### src/rtl/fsk2_tx_sched_if.sv
// Requester and transmitter signals of the 2FSK transmit scheduler.
// The master side is the environment (requesters and transmitter); the slave side is the scheduler.
interface fsk2_tx_sched_if #(
  parameter int NUM_REQ = 4,
  parameter int PTR_W   = 3
);
  logic                  en;
  logic [NUM_REQ-1:0]    req;
  logic [16*NUM_REQ-1:0] req_data;
  logic [NUM_REQ-1:0]    ack;
  logic [15:0]           tx_data;
  logic                  tx_start;
  logic                  tx_busy;
  logic [PTR_W-1:0]      active_id;
  logic                  frame_done;
  logic                  err_timeout;
  logic                  sched_busy;

  modport master (
    output en, req, req_data, tx_busy,
    input  ack, tx_data, tx_start, active_id, frame_done, err_timeout, sched_busy
  );

  modport slave (
    input  en, req, req_data, tx_busy,
    output ack, tx_data, tx_start, active_id, frame_done, err_timeout, sched_busy
  );
endinterface

### src/rtl/fsk2_tx_sched.sv
// Round-robin arbiter that hands one shared 2FSK transmitter to NUM_REQ requesters,
// one 16-bit frame at a time, with a start-timeout and an idle guard gap between frames.
module fsk2_tx_sched #(
  parameter int NUM_REQ       = 4,
  parameter int GAP_CLKS      = 100,
  parameter int START_TIMEOUT = 200,
  parameter int PTR_W         = 3
) (
  input logic            sys_clk,
  input logic            sys_rst,
  fsk2_tx_sched_if.slave bus
);

  localparam int TMR_MAX = (GAP_CLKS > START_TIMEOUT) ? GAP_CLKS : START_TIMEOUT;
  localparam int TMR_W   = (TMR_MAX < 1) ? 1 : $clog2(TMR_MAX + 1);
  localparam logic [TMR_W-1:0] WAIT_LAST = TMR_W'(START_TIMEOUT - 1);
  localparam logic [TMR_W-1:0] GAP_LAST  = TMR_W'((GAP_CLKS > 0) ? GAP_CLKS - 1 : 0);

  typedef enum logic [2:0] {IDLE, START, WAIT_BUSY, SEND, GAP} state_t;

  state_t             state;
  logic [PTR_W-1:0]   rr_ptr;
  logic [TMR_W-1:0]   timer;
  logic [NUM_REQ-1:0] ack_r;
  logic [15:0]        tx_data_r;
  logic               tx_start_r;
  logic [PTR_W-1:0]   active_id_r;
  logic               frame_done_r;
  logic               err_timeout_r;
  logic               sched_busy_r;

  logic               grant_hit;
  logic [PTR_W-1:0]   grant_idx;
  logic [15:0]        grant_word;
  logic [PTR_W-1:0]   ptr_next;

  // Two passes give the rotating priority: first requesters at or above rr_ptr,
  // then (only if none found) the ones below it.
  always_comb begin
    grant_hit  = 1'b0;
    grant_idx  = '0;
    grant_word = '0;
    for (int i = 0; i < NUM_REQ; i++) begin
      if (!grant_hit && bus.req[i] && (PTR_W'(i) >= rr_ptr)) begin
        grant_hit  = 1'b1;
        grant_idx  = PTR_W'(i);
        grant_word = bus.req_data[16*i +: 16];
      end
    end
    for (int i = 0; i < NUM_REQ; i++) begin
      if (!grant_hit && bus.req[i]) begin
        grant_hit  = 1'b1;
        grant_idx  = PTR_W'(i);
        grant_word = bus.req_data[16*i +: 16];
      end
    end
  end

  assign ptr_next = (grant_idx == PTR_W'(NUM_REQ - 1)) ? '0 : grant_idx + PTR_W'(1);

  always_ff @(posedge sys_clk) begin
    if (sys_rst) begin
      state         <= IDLE;
      rr_ptr        <= '0;
      timer         <= '0;
      ack_r         <= '0;
      tx_data_r     <= '0;
      tx_start_r    <= 1'b0;
      active_id_r   <= '0;
      frame_done_r  <= 1'b0;
      err_timeout_r <= 1'b0;
      sched_busy_r  <= 1'b0;
    end else begin
      ack_r         <= '0;
      tx_start_r    <= 1'b0;
      frame_done_r  <= 1'b0;
      err_timeout_r <= 1'b0;
      case (state)
        IDLE: begin
          if (bus.en && grant_hit) begin
            tx_data_r    <= grant_word;
            ack_r        <= NUM_REQ'(1) << grant_idx;
            active_id_r  <= grant_idx;
            rr_ptr       <= ptr_next;
            sched_busy_r <= 1'b1;
            state        <= START;
          end
        end
        START: begin
          tx_start_r <= 1'b1;
          timer      <= '0;
          state      <= WAIT_BUSY;
        end
        WAIT_BUSY: begin
          if (bus.tx_busy) begin
            state <= SEND;
          end else if (timer == WAIT_LAST) begin
            err_timeout_r <= 1'b1;
            timer         <= '0;
            state         <= GAP;
          end else begin
            timer <= timer + TMR_W'(1);
          end
        end
        SEND: begin
          if (!bus.tx_busy) begin
            frame_done_r <= 1'b1;
            timer        <= '0;
            state        <= GAP;
          end
        end
        GAP: begin
          if ((GAP_CLKS == 0) || (timer == GAP_LAST)) begin
            sched_busy_r <= 1'b0;
            state        <= IDLE;
          end else begin
            timer <= timer + TMR_W'(1);
          end
        end
        default: begin
          sched_busy_r <= 1'b0;
          state        <= IDLE;
        end
      endcase
    end
  end

  assign bus.ack         = ack_r;
  assign bus.tx_data     = tx_data_r;
  assign bus.tx_start    = tx_start_r;
  assign bus.active_id   = active_id_r;
  assign bus.frame_done  = frame_done_r;
  assign bus.err_timeout = err_timeout_r;
  assign bus.sched_busy  = sched_busy_r;

endmodule

### src/flat_wrapper.sv
// flat-port wrapper written by rule: the top's interface ports become plain ports
module fsk2_tx_sched_flat 
#(
  parameter int NUM_REQ       = 4,
  parameter int GAP_CLKS      = 100,
  parameter int START_TIMEOUT = 200,
  parameter int PTR_W         = 3
)
  (sys_clk, sys_rst, bus_en, bus_req, bus_req_data, bus_tx_busy, bus_ack, bus_tx_data, bus_tx_start, bus_active_id, bus_frame_done, bus_err_timeout, bus_sched_busy);
  fsk2_tx_sched_if #(.NUM_REQ(NUM_REQ), .PTR_W(PTR_W)) bus_i ();
  input logic sys_clk;
  input logic sys_rst;
  input wire logic [$bits(bus_i.en)-1:0] bus_en;
  input wire logic [$bits(bus_i.req)-1:0] bus_req;
  input wire logic [$bits(bus_i.req_data)-1:0] bus_req_data;
  input wire logic [$bits(bus_i.tx_busy)-1:0] bus_tx_busy;
  output wire logic [$bits(bus_i.ack)-1:0] bus_ack;
  output wire logic [$bits(bus_i.tx_data)-1:0] bus_tx_data;
  output wire logic [$bits(bus_i.tx_start)-1:0] bus_tx_start;
  output wire logic [$bits(bus_i.active_id)-1:0] bus_active_id;
  output wire logic [$bits(bus_i.frame_done)-1:0] bus_frame_done;
  output wire logic [$bits(bus_i.err_timeout)-1:0] bus_err_timeout;
  output wire logic [$bits(bus_i.sched_busy)-1:0] bus_sched_busy;
  assign bus_i.en = bus_en;
  assign bus_i.req = bus_req;
  assign bus_i.req_data = bus_req_data;
  assign bus_i.tx_busy = bus_tx_busy;
  assign bus_ack = bus_i.ack;
  assign bus_tx_data = bus_i.tx_data;
  assign bus_tx_start = bus_i.tx_start;
  assign bus_active_id = bus_i.active_id;
  assign bus_frame_done = bus_i.frame_done;
  assign bus_err_timeout = bus_i.err_timeout;
  assign bus_sched_busy = bus_i.sched_busy;
  fsk2_tx_sched #(.NUM_REQ(NUM_REQ), .GAP_CLKS(GAP_CLKS), .START_TIMEOUT(START_TIMEOUT), .PTR_W(PTR_W)) u_core (.sys_clk(sys_clk), .sys_rst(sys_rst), .bus(bus_i));
endmodule
### config.mk
export PLATFORM = ihp-sg13g2
export DESIGN_NAME = fsk2_tx_sched_flat
export DESIGN_NICKNAME = d
export VERILOG_FILES = /design/src/rtl/fsk2_tx_sched_if.sv /design/src/rtl/fsk2_tx_sched.sv /design/src/flat_wrapper.sv
export SDC_FILE = /design/constraint.sdc
export NUM_CORES = 1
export LEC_CHECK = 0
export BUFFER_PORTS_ARGS = -buffer_cell sg13g2_buf_2
export CAP_MARGIN = 20
export CORE_ASPECT_RATIO = 0.5
export CORE_UTILIZATION = 34
export DETAILED_ROUTE_END_ITERATION = 6
export GPL_ROUTABILITY_DRIVEN = 0
export PLACE_DENSITY_LB_ADDON = 0.2
export SKIP_LAST_GASP = 1
export SLEW_MARGIN = 20
export SYNTH_ARGS = -nofsm -noshare
export SYNTH_HDL_FRONTEND = slang
export SYNTH_SLANG_ARGS = --single-unit
### constraint.sdc
create_clock -name sys_clk -period 1.3 [get_ports sys_clk]
set_clock_uncertainty 0.05 [all_clocks]
set_input_delay 0.195 -clock sys_clk [delete_from_list [all_inputs] [get_ports sys_clk]]
set_output_delay 0.195 -clock sys_clk [all_outputs]
set_load 0.005 [all_outputs]
**Yosys cells after proc, flatten, opt, wreduce, memory -nomap -nowiden**

Index checks and enable logic that the tools add are counted.

- Bits in registers: 41
- Output and inout port bits: 27
- Logic and storage cells: 105

- Multiplexer cells: 41
- $add $sub $neg: 2
- Reductions and logical operators: 29
- Bitwise gates (word level): 5
- $lt $le $gt $ge: 4
- Eq/ne operators: 13
- Shift operators: 1

Operator list:

| cell | count |
|---|---|
| $mux W16 | 8 |
| $mux W8 | 4 |
| $pmux W8 S4 | 1 |
| $mux W3 | 6 |
| $pmux W3 S5 | 1 |
| $mux W1 | 14 |
| $logic_and A1 B1 Y1 | 12 |
| $mux W2 | 6 |
| $reduce_or A3 Y1 | 3 |
| $add A8 B1 Y8 const B | 1 |
| $eq A8 B7 Y1 const B | 1 |
| $eq A8 B8 Y1 const B | 1 |
| $reduce_and A4 Y1 | 2 |
| $logic_not A1 Y1 | 7 |
| $eq A3 B2 Y1 const B | 2 |
| $ge A1 B3 Y1 const A | 2 |
| $ge A2 B3 Y1 const A | 2 |
| $ne A2 B2 Y1 const B | 3 |
| $not A1 Y1 | 5 |
| $ne A2 B1 Y1 const B | 2 |
| $reduce_bool A4 Y1 | 1 |
| $shl A1 B2 Y4 const A | 1 |
| $add A2 B1 Y3 const B | 1 |
| $eq A3 B1 Y1 const B | 1 |
| other kinds (8) | 8 |

**Depth between registers and ports, before layout**

Gate-level depths: netlist of the first run.

- Word-level depth: 30
- Depth in mapped cells: 8
- Mapped depth without buffers: 5

**Worst setup path before layout of the first run**

OpenSTA, ideal clock, no wires.

- Path type: reg2reg
- From: reg u_core.rr_ptr[1]
- To: reg u_core.tx_data_r[5], in the netlist u_core.bus.tx_data[5]
- Path slack: 185 ps
- Required time: 1112 ps
- Cell stages (with the launch flop): 8
- Arrival: 927 ps
- Buffers on the path: 2
- Setup time: 138 ps
- Path through: dfrbpq_1 -> a21o_1 -> a221oi_1 -> buf_4 -> buf_8 -> nand2_1 -> and3_1 -> a221oi_1

- Longest elaborated chain between the ends: 29
- Elaborated cells between the ends (all ways): 40
- Those cells by class: order compare: 4; mux: 16; reduce/logical: 20

Ends and longest elaborated chain:

| item | RTL line | RTL |
|---|---|---|
| start: declaration | fsk2_tx_sched.sv:22 | `logic [PTR_W-1:0] rr_ptr;` |
| start signal: assignment | fsk2_tx_sched.sv:84 | `rr_ptr <= ptr_next;` |
| $ge A1 B3 Y1 | fsk2_tx_sched.sv:44 | `if (!grant_hit && bus.req[i] && (PTR_W'(i) >= rr_ptr)) begin` |
| $logic_and A1 B1 Y1 | fsk2_tx_sched.sv:44 |  |
| $mux W1 | fsk2_tx_sched.sv:44 |  |
| $logic_not A1 Y1 | fsk2_tx_sched.sv:44 |  |
| $logic_and A1 B1 Y1 (2 in series) | fsk2_tx_sched.sv:44 |  |
| $mux W1 | fsk2_tx_sched.sv:44 |  |
| $logic_not A1 Y1 | fsk2_tx_sched.sv:44 |  |
| $logic_and A1 B1 Y1 (2 in series) | fsk2_tx_sched.sv:44 |  |
| [... 11 more ...] | -- |  |
| $logic_not A1 Y1 | fsk2_tx_sched.sv:51 | `if (!grant_hit && bus.req[i]) begin` |
| $logic_and A1 B1 Y1 | fsk2_tx_sched.sv:51 |  |
| $mux W1 | fsk2_tx_sched.sv:51 |  |
| $logic_not A1 Y1 | fsk2_tx_sched.sv:51 |  |
| $logic_and A1 B1 Y1 | fsk2_tx_sched.sv:51 |  |
| $mux W1 | fsk2_tx_sched.sv:51 |  |
| $logic_and A1 B1 Y1 | fsk2_tx_sched.sv:80 | `if (bus.en && grant_hit) begin` |
| $reduce_and A2 Y1 (no line) | -- |  |
| end signal: assignment | fsk2_tx_sched.sv:81 | `tx_data_r <= grant_word;` |
| end: declaration | fsk2_tx_sched.sv:25 | `logic [15:0] tx_data_r;` |

Parallel ways exist; a longest one is shown, timed or not.
A chain may end at the register's enable or synchronous reset.

**Worst setup path after layout of the first run**

- From: reg u_core.rr_ptr[1]
- To: reg u_core.tx_data_r[11], in the netlist u_core.bus.tx_data[11]

Same word-level chain as after synthesis.

==> metrics.md, run 1 <==
| Metric | Value |
|---|---|
| Die area | `23800 sq um` |
| Total track usage | `0.0664` |
| Core area | `13100 sq um` |
| DIE WIDTH | `201 um` |
| Type of the worst min-delay path | `primary input to flip-flop` |
| First-pass GRT wire length | `17700 um` |
| Mux cell area share after synthesis | `0.0155` |
| XOR/XNOR Fraction of Synth Area | `0.00618` |
| Die H | `118 um` |
| Post-synthesis compound-gate area fraction | `0.169` |
| PD cells | `527 nW/um^2` |
| IO Pins | `99` |
| Max-Cap Viols | `0` |
| Initial antenna violation count | `0` |
| Worst setup SP type | `flip-flop` |
| TritonCTS clock tree | `built` |
| Fraction of the mapped netlist area in simple logic gates | `0.283` |
| DRT iter0 DRCs | `122` |
| Number of global-route vias before repair | `2793` |
| Largest family of logic cells by synthesized area | `simple AND/OR/NAND/NOR gates` |
| Max-Slew Margin vs Limit | `0.891` |
| Pins over their fanout limit | `0` |
| Antenna cells | `0` |
| Largest delay share family, worst path | `simple AND/OR/NAND/NOR gates` |
| Worst vdd ir | `0.0106 V` |
| WP buf/inv | `2` |
| Outcome | `finished, final reports clean` |
| Final Hold Viols | `0` |
| Final WS setup | `0.0658 ns` |
| Reg area | `1910 sq um` |
| Static Leak | `464 nW` |
| DRT Pass-1 Iters | `4` |
| Routed len/inst | `23.6 um` |
| Unrepaired setup endpoints after global routing | `false` |
| Fin nets | `556` |
| Hold path depth | `2` |
| Number of synthesis warnings | `1` |
| R2R depth | `7` |
| CP peak stage delay | `0.20 ns` |
| Worst Path Max Fanout | `5` |
| Fmax | `0.810 GHz` |
| Core Rows | `21` |
| Mapped cell area | `4690 sq um` |
| Crit path depth | `7` |
| Avg Inst Size Synth | `14.9 sq um` |
| Share of layout cells above drive strength 1 | `0.273` |
| Area grow syn2layout | `31.9%` |
| DRT antenna net count | `0` |
| Clk Latency, worst-skew pair | `0.17 ns` |
| Tcrit/Tclk final | `0.949` |
| Worst path arrival time | `1.22 ns` |
| Clock Path Buffers | `2` |
| Critical path's slowest cell | `dfrbpq_2` |
| Dpl hpwl | `9360 um` |
| Post-place setup slack | `-0.0500 ns` |
| Setup violations, final | `0` |
| Commonest non-fill, non-tap cells in the layout | `buf_2 (103), tiehi (39), dfrbpq_1 (38), inv_1 (31), buf_1 (30)` |
| Period minus WS final | `1.23 ns` |
| Commonest non-fill, non-tap cell in the layout | `buf_2` |
| Routed Metal4 length | `228 um` |
| WS Path Type | `flip-flop to flip-flop` |
| Metal3 wire len | `5020 um` |
| CTS root buf | `buf_8` |
| Worst-path cell chain | `nor2b_1 -> o21ai_1 -> buf_4 -> buf_1 -> nand4_1 -> and3_1 -> a221oi_1` |
| Clk slew on worst S/H paths | `0.03 ns` |
| Filler cells | `820` |
| CTS Hold Bufs | `0` |
| Final WL | `11400 um` |
| Number of vias per cell | `5.49` |
| Final Max Tran Viols | `0` |
| Tap Cells | `0` |
| Initial Util | `0.357` |
| CP endpoint kind | `flip-flop` |
| Synth Register Bits | `39` |
| Post-route cell area | `6190 sq um` |
| WL Metal2 | `6150 um` |
| DRC | `0` |
| Clock Sinks | `39` |
| Yosys cell types | `32` |
| Vias | `2653` |
| Multi-input gate area | `2220 sq um` |
| Synth Flop Type | `dfrbpq_1` |
| Reg2Reg Setup Slack | `0.07 ns` |
| H-tree lvl count | `3` |
| Total placed instance area | `5910 sq um` |
| Part of the Yosys area used for sequential elements | `0.407` |
| Port Buf Inserts | `97` |
| Measured slew at the worst slew-check pin | `0.274 ns` |
| Num CTS Buffers | `9` |
| WP data required | `1.28 ns` |
| Largest net degree at the start of global routing | `9` |
| Total power | `3.26 mW` |
| GRT overflow | `0` |
| Post-Syn Instances | `316` |
[per-stage QoR]
stage	cells	TNS (ns)	utilization	hold WS, ns
final	483	0	0.471	0.173
after global routing	483	0	0.471	0.184
after global placement	467	0	0.450	0.246
after detailed placement	467	-0.0916	0.450	0.247
after CTS	477	0	0.466	0.167
after floorplan	354	0	-	0.239
[sequential cells by signal (all words and copies together), names as in the netlist, 2 cells and up]
name                  flops
u_core.timer              8
u_core.bus.active_id      2
u_core.bus.tx_data       16
u_core.state              3
u_core.bus.ack            4
u_core.rr_ptr             2
[where the power goes]
group          total (mW)  internal, mW  switching, mW
combinational       0.637         0.319          0.318
clock               0.834         0.510          0.324
sequential           1.79          1.75         0.0395
total                3.26          2.58          0.681
[final cells by class]
cell class	count	share of cell area
multi-input combinational	219	0.358
tie	40	0.0469
clock inverter	1	0.000879
timing repair buffer	145	0.224
inverter	30	0.0264
clock buffer	9	0.0343
sequential	39	0.309
[cells by family after synthesis]
family	after synthesis
AND/OR/NAND/NOR	140
AO/OA/AOI/OAI	73
buffers and inverters	56
flip-flops	39
multiplexers	4
XOR/XNOR	2
other	2
[cells in the mapped netlist, types with 2 or more instances]
library cell | count | area, sq um
a21o_1 | 4 | 50.8
a21oi_1 | 28 | 254
a21oi_2 | 2 | 29.0
a221oi_1 | 19 | 276
and2_1 | 25 | 227
and3_1 | 13 | 165
and3_2 | 3 | 38.1
buf_1 | 6 | 43.5
buf_2 | 6 | 54.4
buf_4 | 7 | 102
buf_8 | 6 | 142
dfrbpq_1 | 39 | 1910
inv_1 | 30 | 163
mux2_1 | 4 | 72.6
nand2_1 | 25 | 181
nand2b_1 | 9 | 81.6
nand3_1 | 5 | 45.4
nand4_1 | 18 | 196
nor2_1 | 12 | 87.1
nor2b_1 | 2 | 18.1
nor3_1 | 14 | 127
nor4_1 | 6 | 65.3
o21ai_1 | 20 | 181
or2_1 | 4 | 36.3
xnor2_1 | 2 | 29.0
[layer usage]
metal,part of all wire,global-route usage
Metal5,0,0
Metal4,0.020,0
Metal3,0.44,0.110
Metal2,0.54,0.161
[worst paths after layout]
check                           end                  start
max reg2reg  u_core.bus.tx_data[11]       u_core.rr_ptr[1]
min               u_core.bus.ack[1]                sys_rst
max          u_core.bus.tx_data[11]       u_core.rr_ptr[1]
min reg2reg   u_core.bus.tx_data[2]  u_core.bus.tx_data[2]
[repair_timing]
item / CTS / global route
endpoints found under the setup margin: 0 / 16
resized for setup: 0 / 4
setup buffers: 0 / 6
Power figures use the tool's default switching activity.
==> inputs of run 2 (changes only) <==
--- a/config.mk
+++ b/config.mk
@@ -7,3 +7,2 @@
 export LEC_CHECK = 0
-export BUFFER_PORTS_ARGS = -buffer_cell sg13g2_buf_2
 export CAP_MARGIN = 20
@@ -12,2 +11,3 @@
 export DETAILED_ROUTE_END_ITERATION = 6
+export DONT_BUFFER_PORTS = 1
 export GPL_ROUTABILITY_DRIVEN = 0
--- a/constraint.sdc
+++ b/constraint.sdc
@@ -4,2 +4,2 @@
 set_output_delay 0.195 -clock sys_clk [all_outputs]
-set_load 0.005 [all_outputs]
+set_load 0.1 [all_outputs]
==> run 2 against run 1 <==
- combinational power increased by 19%
- non-clock buffer count down 87
- die area unchanged
- critical endpoint is now u_core.bus.tx_data[12]
- register-to-register slack about the same
- sequential power is essentially flat
- sequential cell count unchanged
- clock power barely moved
- total power increased by 4.4%
- first-iteration DRC count increased by 7.4%
- fmax decreased by 0.60%
- critical path type unchanged
- largest power group unchanged
==> metrics.md, run 2 (synthesis gave the netlist of run 1 again) <==
| Metric | Value |
|---|---|
| Outcome | `finished, final reports clean` |
| Worst Path Max Fanout | `8 (+3)` |
| Total placed instance area | `5070 sq um (-14%)` |
| Tcrit/Tclk final | `0.955 (+0.00576)` |
| Clock Sinks | `39 (unchanged)` |
| Largest net degree at the start of global routing | `32 (+23)` |
| R2R depth | `7 (unchanged)` |
| Final WL | `11100 um (-2.8%)` |
| First-pass GRT wire length | `17000 um (-4.4%)` |
| WS Path Type | `flip-flop to flip-flop` |
| Area grow syn2layout | `14.3%` |
| DIE WIDTH | `201 um (unchanged)` |
| Tap Cells | `0 (unchanged)` |
| Number of global-route vias before repair | `2439 (-13%)` |
| Sequential Power Share | `0.532 (-0.017)` |
| Final Max Tran Viols | `0 (unchanged)` |
| Reg2Reg Setup Slack | `0.06 ns (about the same)` |
| Post-place setup slack | `-0.0479 ns (+0.00215 ns)` |
| Static Leak | `503 nW (+8.4%)` |
| Post-route cell area | `5370 sq um (-13%)` |
| Hold path depth | `1 (-1)` |
| Internal | `2.50 mW (-3.1%)` |
| Core Rows | `21 (unchanged)` |
| Setup violations, final | `0 (unchanged)` |
| TritonCTS clock tree | `built` |
| Max reg flops | `16 (unchanged)` |
| CP peak stage delay | `0.21 ns (about the same)` |
| Critical Path Start | `u_core.rr_ptr[1]` |
| Number of vias per cell | `6.07 (+10%)` |
| PD cells | `634 nW/um^2 (+20%)` |
| Period minus WS final | `1.24 ns (+0.00749 ns)` |
| Clk Latency, worst-skew pair | `0.18 ns (about the same)` |
| DRT antenna net count | `0 (unchanged)` |
| WL Metal2 | `5900 um (-4.1%)` |
| Worst vdd ir | `0.00852 V (-20%)` |
| Die area | `23800 sq um (unchanged)` |
| Worst r2r src | `u_core.rr_ptr[1]` |
| Initial Util | `0.357 (unchanged)` |
| Routed Metal4 length | `284 um (+25%)` |
| DRT iter0 DRCs | `131 (+7.4%)` |
| WP data required | `1.28 ns (about the same)` |
| Clock Path Buffers | `2 (unchanged)` |
| Worst path arrival time | `1.23 ns (about the same)` |
| DRC | `0 (unchanged)` |
| Filler cells | `862 (+5.1%)` |
| Clk slew on worst S/H paths | `0.03 ns (about the same)` |
| Final Hold Viols | `0 (unchanged)` |
| Metal3 wire len | `4900 um (-2.5%)` |
| IO Pins | `99 (unchanged)` |
| Commonest non-fill, non-tap cell in the layout | `tiehi` |
| DRT Pass-1 Iters | `4 (unchanged)` |
| Critical path's slowest cell | `dfrbpq_2` |
| Core area | `13100 sq um (unchanged)` |
| Hold Crit Endpoint | `u_core.bus.sched_busy` |
| Type of the worst min-delay path | `primary input to flip-flop` |
| Total track usage | `0.0645 (-0.00187)` |
| Top Metal Used | `Metal4` |
| Fmax | `0.805 GHz (-0.60%)` |
| GRT overflow | `0 (unchanged)` |
| Power share of the clock group | `0.245 (-0.011)` |
| CTS root buf | `buf_8` |
| H-tree lvl count | `3 (unchanged)` |
| Reg2reg end | `u_core.bus.tx_data[12]` |
| CTS Hold Bufs | `0 (unchanged)` |
| Worst min-delay path startpoint | `sys_rst` |
| Antenna cells | `0 (unchanged)` |
| Sw power | `0.904 mW (+33%)` |
| Final WS setup | `0.0583 ns (-0.00749 ns)` |
| Max-Slew Margin vs Limit | `0.825 (-0.0653)` |
| CP endpoint kind | `flip-flop` |
| Worst-path cell chain | `a21o_1 -> a221oi_1 -> buf_2 -> buf_4 -> nand2_1 -> and3_1 -> a221oi_1` |
| Pins over their fanout limit | `0 (unchanged)` |
| Unrepaired setup endpoints after global routing | `true` |
| Worst setup SP type | `flip-flop` |
| Vias | `2402 (-9.5%)` |
| Measured slew at the worst slew-check pin | `0.438 ns (+0.164 ns)` |
| Commonest non-fill, non-tap cells in the layout | `tiehi (39), dfrbpq_1 (38), buf_1 (32), inv_1 (30), a21oi_1 (27)` |
| Fraction of power spent switching nets | `0.265 (+0.0565)` |
| Port Buf Inserts | `0 (-100%)` |
| Max-Cap Viols | `0 (unchanged)` |
| Share of layout cells above drive strength 1 | `0.114 (-0.160)` |
| Die H | `118 um (unchanged)` |
| Initial antenna violation count | `0 (unchanged)` |
| Dpl hpwl | `8970 um (-4.2%)` |
| Final Util | `0.408 (-0.0628)` |
| CP dominant cell by count | `a221oi_1` |
| Routed len/inst | `28.0 um (+19%)` |
| Fin nets | `469 (-16%)` |
| Combinational power share | `0.223 (+0.028)` |
| Num CTS Buffers | `9 (unchanged)` |
-- run 2: cell types whose count changed in the layout (fill, tap and decap cells not counted), sizes merged --
| cell | previous run | this run |
|---|---|---|
| buf | 154 | 67 |
-- run 2: power by group through the flow --
stage	clock (mW)	sequential, mW	combinational (mW)
3_5_place_dp	0	1.82	0.736
6_report	0.834	1.81	0.759
5_1_grt	0.919	1.82	0.816
4_1_cts	0.860	1.81	0.740
3_3_place_gp	0	1.82	0.725
2_1_floorplan	0	2.05	0.382
-- run 2: layout make-up --
type	instances	area, sq um	area share
Clock inverter	1	5.44	0.00101
Inverter	30	165	0.0308
Sequential cell	39	1910	0.356
Timing Repair Buffer	58	557	0.104
Multi-Input combinational cell	219	2220	0.414
Tie cell	40	290	0.0541
Clock buffer	9	212	0.0396
-- run 2: worst max path at each step --
stage / end / slack (ns) / cells past startpoint
after global placement: u_core.bus.tx_data[6] / 0.04 / 7
final: u_core.bus.tx_data[12] / 0.06 / 7
after CTS: u_core.bus.tx_data[12] / -0.003 / 7
after global routing: u_core.bus.tx_data[11] / -0.02 / 7
after floorplan: u_core.bus.tx_data[5] / 0.19 / 7
after detailed placement: u_core.bus.tx_data[12] / -0.05 / 7
-- run 2: critical path: cells and delay by family, from the launching register on --
| family | cells | cell delay [ns] |
|---|---|---|
| AND/OR/NAND/NOR | 2 | 0.19 |
| AO/OA/AOI/OAI | 3 | 0.40 |
| buffers and inverters | 2 | 0.26 |
| flip-flops | 1 | 0.21 |
-- run 2: through the flow --
stage | TNS (ns) | power (mW) | hold slack, ns | std cells
2_1_floorplan | 0 | 2.43 | 0.248 | 354
3_3_place_gp | 0 | 2.55 | 0.223 | 379
3_5_place_dp | -0.126 | 2.56 | 0.221 | 379
4_1_cts | -0.00280 | 3.41 | 0.0316 | 390
5_1_grt | -0.0733 | 3.55 | 0.0198 | 396
6_report | 0 | 3.40 | 0.0287 | 396
-- run 2: repair_timing --
item,CTS,global route
setup buffers,2,6
setup endpoints to repair,4,16
gates resized for setup,1,8
pin swaps,1,9
-- run 2: metal layers --
layer | global-route usage | up-vias
Metal5 | 0 | -
Metal4 | 0 | 0
Metal3 | 0.108 | 67
Metal2 | 0.155 | 1079
Metal1 | - | 1256
==> inputs of run 3 (changes only) <==
==> constraint.sdc (replaced) <==
create_clock -name sys_clk -period 1.3 [get_ports sys_clk]
set_clock_uncertainty 0.05 [all_clocks]
set_input_delay 0.26 -clock sys_clk [delete_from_list [all_inputs] [get_ports sys_clk]]
set_output_delay 0.26 -clock sys_clk [all_outputs]
set_load 0.1 [all_outputs]
==> run 3 against run 2 <==
- utilization shrank 0.62 points
- sequential cell count is the same
- die area is the same
- fmax grew 1.8%
- critical path type unchanged
- largest cell class unchanged
- highest routed layer is now Metal5
==> metrics.md, run 3 (synthesis gave the netlist of run 1 again) <==
| Metric | Value |
|---|---|
| First-pass GRT wire length | `16800 um (-0.77%)` |
| DRC | `0 (unchanged)` |
| WP data required | `1.27 ns (about the same)` |
| Post-route cell area | `5290 sq um (-1.5%)` |
| CP peak stage delay | `0.21 ns (about the same)` |
| Static Leak | `510 nW (+1.3%)` |
| Worst path arrival time | `1.19 ns (-0.04 ns)` |
| Measured slew at the worst slew-check pin | `0.427 ns (-0.0105 ns)` |
| Commonest non-fill, non-tap cells in the layout | `tiehi (39), dfrbpq_1 (38), inv_1 (31), a21oi_1 (28), buf_2 (28)` |
| Post-Layout Cell Count | `392 (-1.0%)` |
| Clk slew on worst S/H paths | `0.03 ns (about the same)` |
| Worst vdd ir | `0.00799 V (-6.2%)` |
| Worst-path cell chain | `a21o_1 -> a221oi_1 -> buf_2 -> buf_4 -> nand2_1 -> and3_2 -> a221oi_1` |
| Antenna cells | `0 (unchanged)` |
| Max-Slew Margin vs Limit | `0.830 (+0.00418)` |
| Outcome | `finished, final reports clean` |
| Commonest non-fill, non-tap cell in the layout | `tiehi` |
| WL Metal2 | `6190 um (+5.0%)` |
| Fmax | `0.820 GHz (+1.8%)` |
| Final Hold Viols | `0 (unchanged)` |
| Filler cells | `846 (-1.9%)` |
| CP dominant cell by count | `a221oi_1` |
| Type of the worst min-delay path | `primary input to flip-flop` |
| Port Buf Inserts | `0 (unchanged)` |
| WP buf/inv | `2 (unchanged)` |
| Worst setup SP type | `flip-flop` |
| Critical path's slowest cell | `dfrbpq_2` |
| Initial Util | `0.357 (unchanged)` |
| Largest net degree at the start of global routing | `32 (unchanged)` |
| Core area | `13100 sq um (unchanged)` |
| Total power | `3.37 mW (-0.91%)` |
| GRT overflow | `0 (unchanged)` |
| WS Path Type | `flip-flop to flip-flop` |
| Tcrit/Tclk final | `0.939 (-0.0165)` |
| Fin nets | `465 (-0.85%)` |
| Worst r2r src | `u_core.rr_ptr[1]` |
| Reg2reg end | `u_core.bus.tx_data[0]` |
| Final WL | `11300 um (+2.2%)` |
| DRT iter0 DRCs | `146 (+11%)` |
| Tap Cells | `0 (unchanged)` |
| CTS root buf | `buf_8` |
| Setup violations, final | `0 (unchanged)` |
| Total track usage | `0.0649 (+0.000375)` |
| Routed Metal4 length | `386 um (+36%)` |
| Die H | `118 um (unchanged)` |
| Share of layout cells above drive strength 1 | `0.128 (+0.0139)` |
| Initial antenna violation count | `0 (unchanged)` |
| PD cells | `638 nW/um^2 (+0.62%)` |
| Number of vias per cell | `6.20 (+2.2%)` |
| Dpl hpwl | `9140 um (+2.0%)` |
| IO Pins | `99 (unchanged)` |
| Worst Path Max Fanout | `7 (-1)` |
| Die area | `23800 sq um (unchanged)` |
| Clock Sinks | `39 (unchanged)` |
| TritonCTS clock tree | `built` |
| H-tree lvl count | `3 (unchanged)` |
| Critical Path Start | `u_core.rr_ptr[1]` |
| Crit path depth | `7 (unchanged)` |
| Period minus WS final | `1.22 ns (-0.0215 ns)` |
| Vias | `2430 (+1.2%)` |
| Total placed instance area | `5040 sq um (-0.57%)` |
| Area grow syn2layout | `12.6%` |
| Worst Setup EP | `u_core.bus.tx_data[0]` |
| Pins over their fanout limit | `0 (unchanged)` |
| Core Rows | `21 (unchanged)` |
| Reg2Reg Setup Slack | `0.08 ns (+0.02 ns)` |
| CP endpoint kind | `flip-flop` |
| DRT Pass-1 Iters | `4 (unchanged)` |
| DRT antenna net count | `0 (unchanged)` |
| Number of global-route vias before repair | `2384 (-2.3%)` |
| Clock Path Buffers | `2 (unchanged)` |
| Largest delay share family, worst path | `compound AO/OA/AOI/OAI gates` |
| DIE WIDTH | `201 um (unchanged)` |
| Unrepaired setup endpoints after global routing | `false` |
| Clk Latency, worst-skew pair | `0.17 ns (about the same)` |
| Max reg flops | `16 (unchanged)` |
| Final Max Tran Viols | `0 (unchanged)` |
| R2R depth | `7 (unchanged)` |
| Routed len/inst | `28.9 um (+3.2%)` |
| Cells after DPL | `379 (unchanged)` |
| Max-Cap Viols | `0 (unchanged)` |
| Num CTS Buffers | `9 (unchanged)` |
| Metal3 wire len | `4740 um (-3.1%)` |
-- run 3: timing repair --
item                                    in CTS  in global routing
hold buffers                                 0                  0
resized for setup                            0                  4
setup buffers                                0                  3
endpoints found under the setup margin       0                 13
-- run 3: area by class of cell --
type                            count  area (sq um)  share of cell area
Multi-Input combinational cell    219          2220               0.420
Tie cell                           40           290              0.0549
Sequential cell                    39          1910               0.362
Clock inverter                      1          5.44             0.00103
Inverter                           30           163              0.0309
Clock buffer                        9           212              0.0402
Timing Repair Buffer               54           481              0.0910
-- run 3: through the flow --
step | setup TNS (ns) | util | setup WS, ns | hold slack, ns
CTS | 0 | 0.400 | 0.0183 | 0.100
detailed placement | -0.329 | 0.383 | -0.0666 | 0.241
finish | 0 | 0.402 | 0.0798 | 0.0939
global route | 0 | 0.402 | 0.00134 | 0.0831
global placement | -0.129 | 0.383 | -0.0356 | 0.239
floorplan | 0 | - | 0.140 | 0.248
-- run 3: per-layer routing --
metal   vias to the layer above  global-route usage  part of all wire
Metal5                        -                   0           0.00035
Metal4                        2                   0             0.034
Metal3                       68              0.0973              0.42
Metal2                     1108               0.170              0.55
Metal1                     1252                   -                 -
-- run 3: power by group --
part | total, mW | internal, mW | switching (mW)
sequential | 1.81 | 1.75 | 0.0620
clock | 0.828 | 0.510 | 0.318
combinational | 0.732 | 0.218 | 0.514
-- run 3: worst min path at each step --
stage | slack [ns] | endpoint | cells after the start | from
floorplan | 0.25 | u_core.rr_ptr[0] | 2 | u_core.rr_ptr[0]
global placement | 0.24 | u_core.bus.tx_data[1] | 2 | u_core.bus.tx_data[1]
detailed placement | 0.24 | u_core.bus.tx_data[9] | 2 | u_core.bus.tx_data[9]
CTS | 0.10 | u_core.bus.frame_done | 1 | sys_rst
global route | 0.08 | u_core.bus.sched_busy | 1 | sys_rst
finish | 0.09 | u_core.state[2] | 1 | sys_rst
-- run 3: worst register-to-register path: cells and delay by family, from the launching register on --
| kind | cells | stage delay, ns |
|---|---|---|
| compound gates | 3 | 0.41 |
| buf+inv | 2 | 0.25 |
| flops | 1 | 0.21 |
| simple gates | 2 | 0.16 |
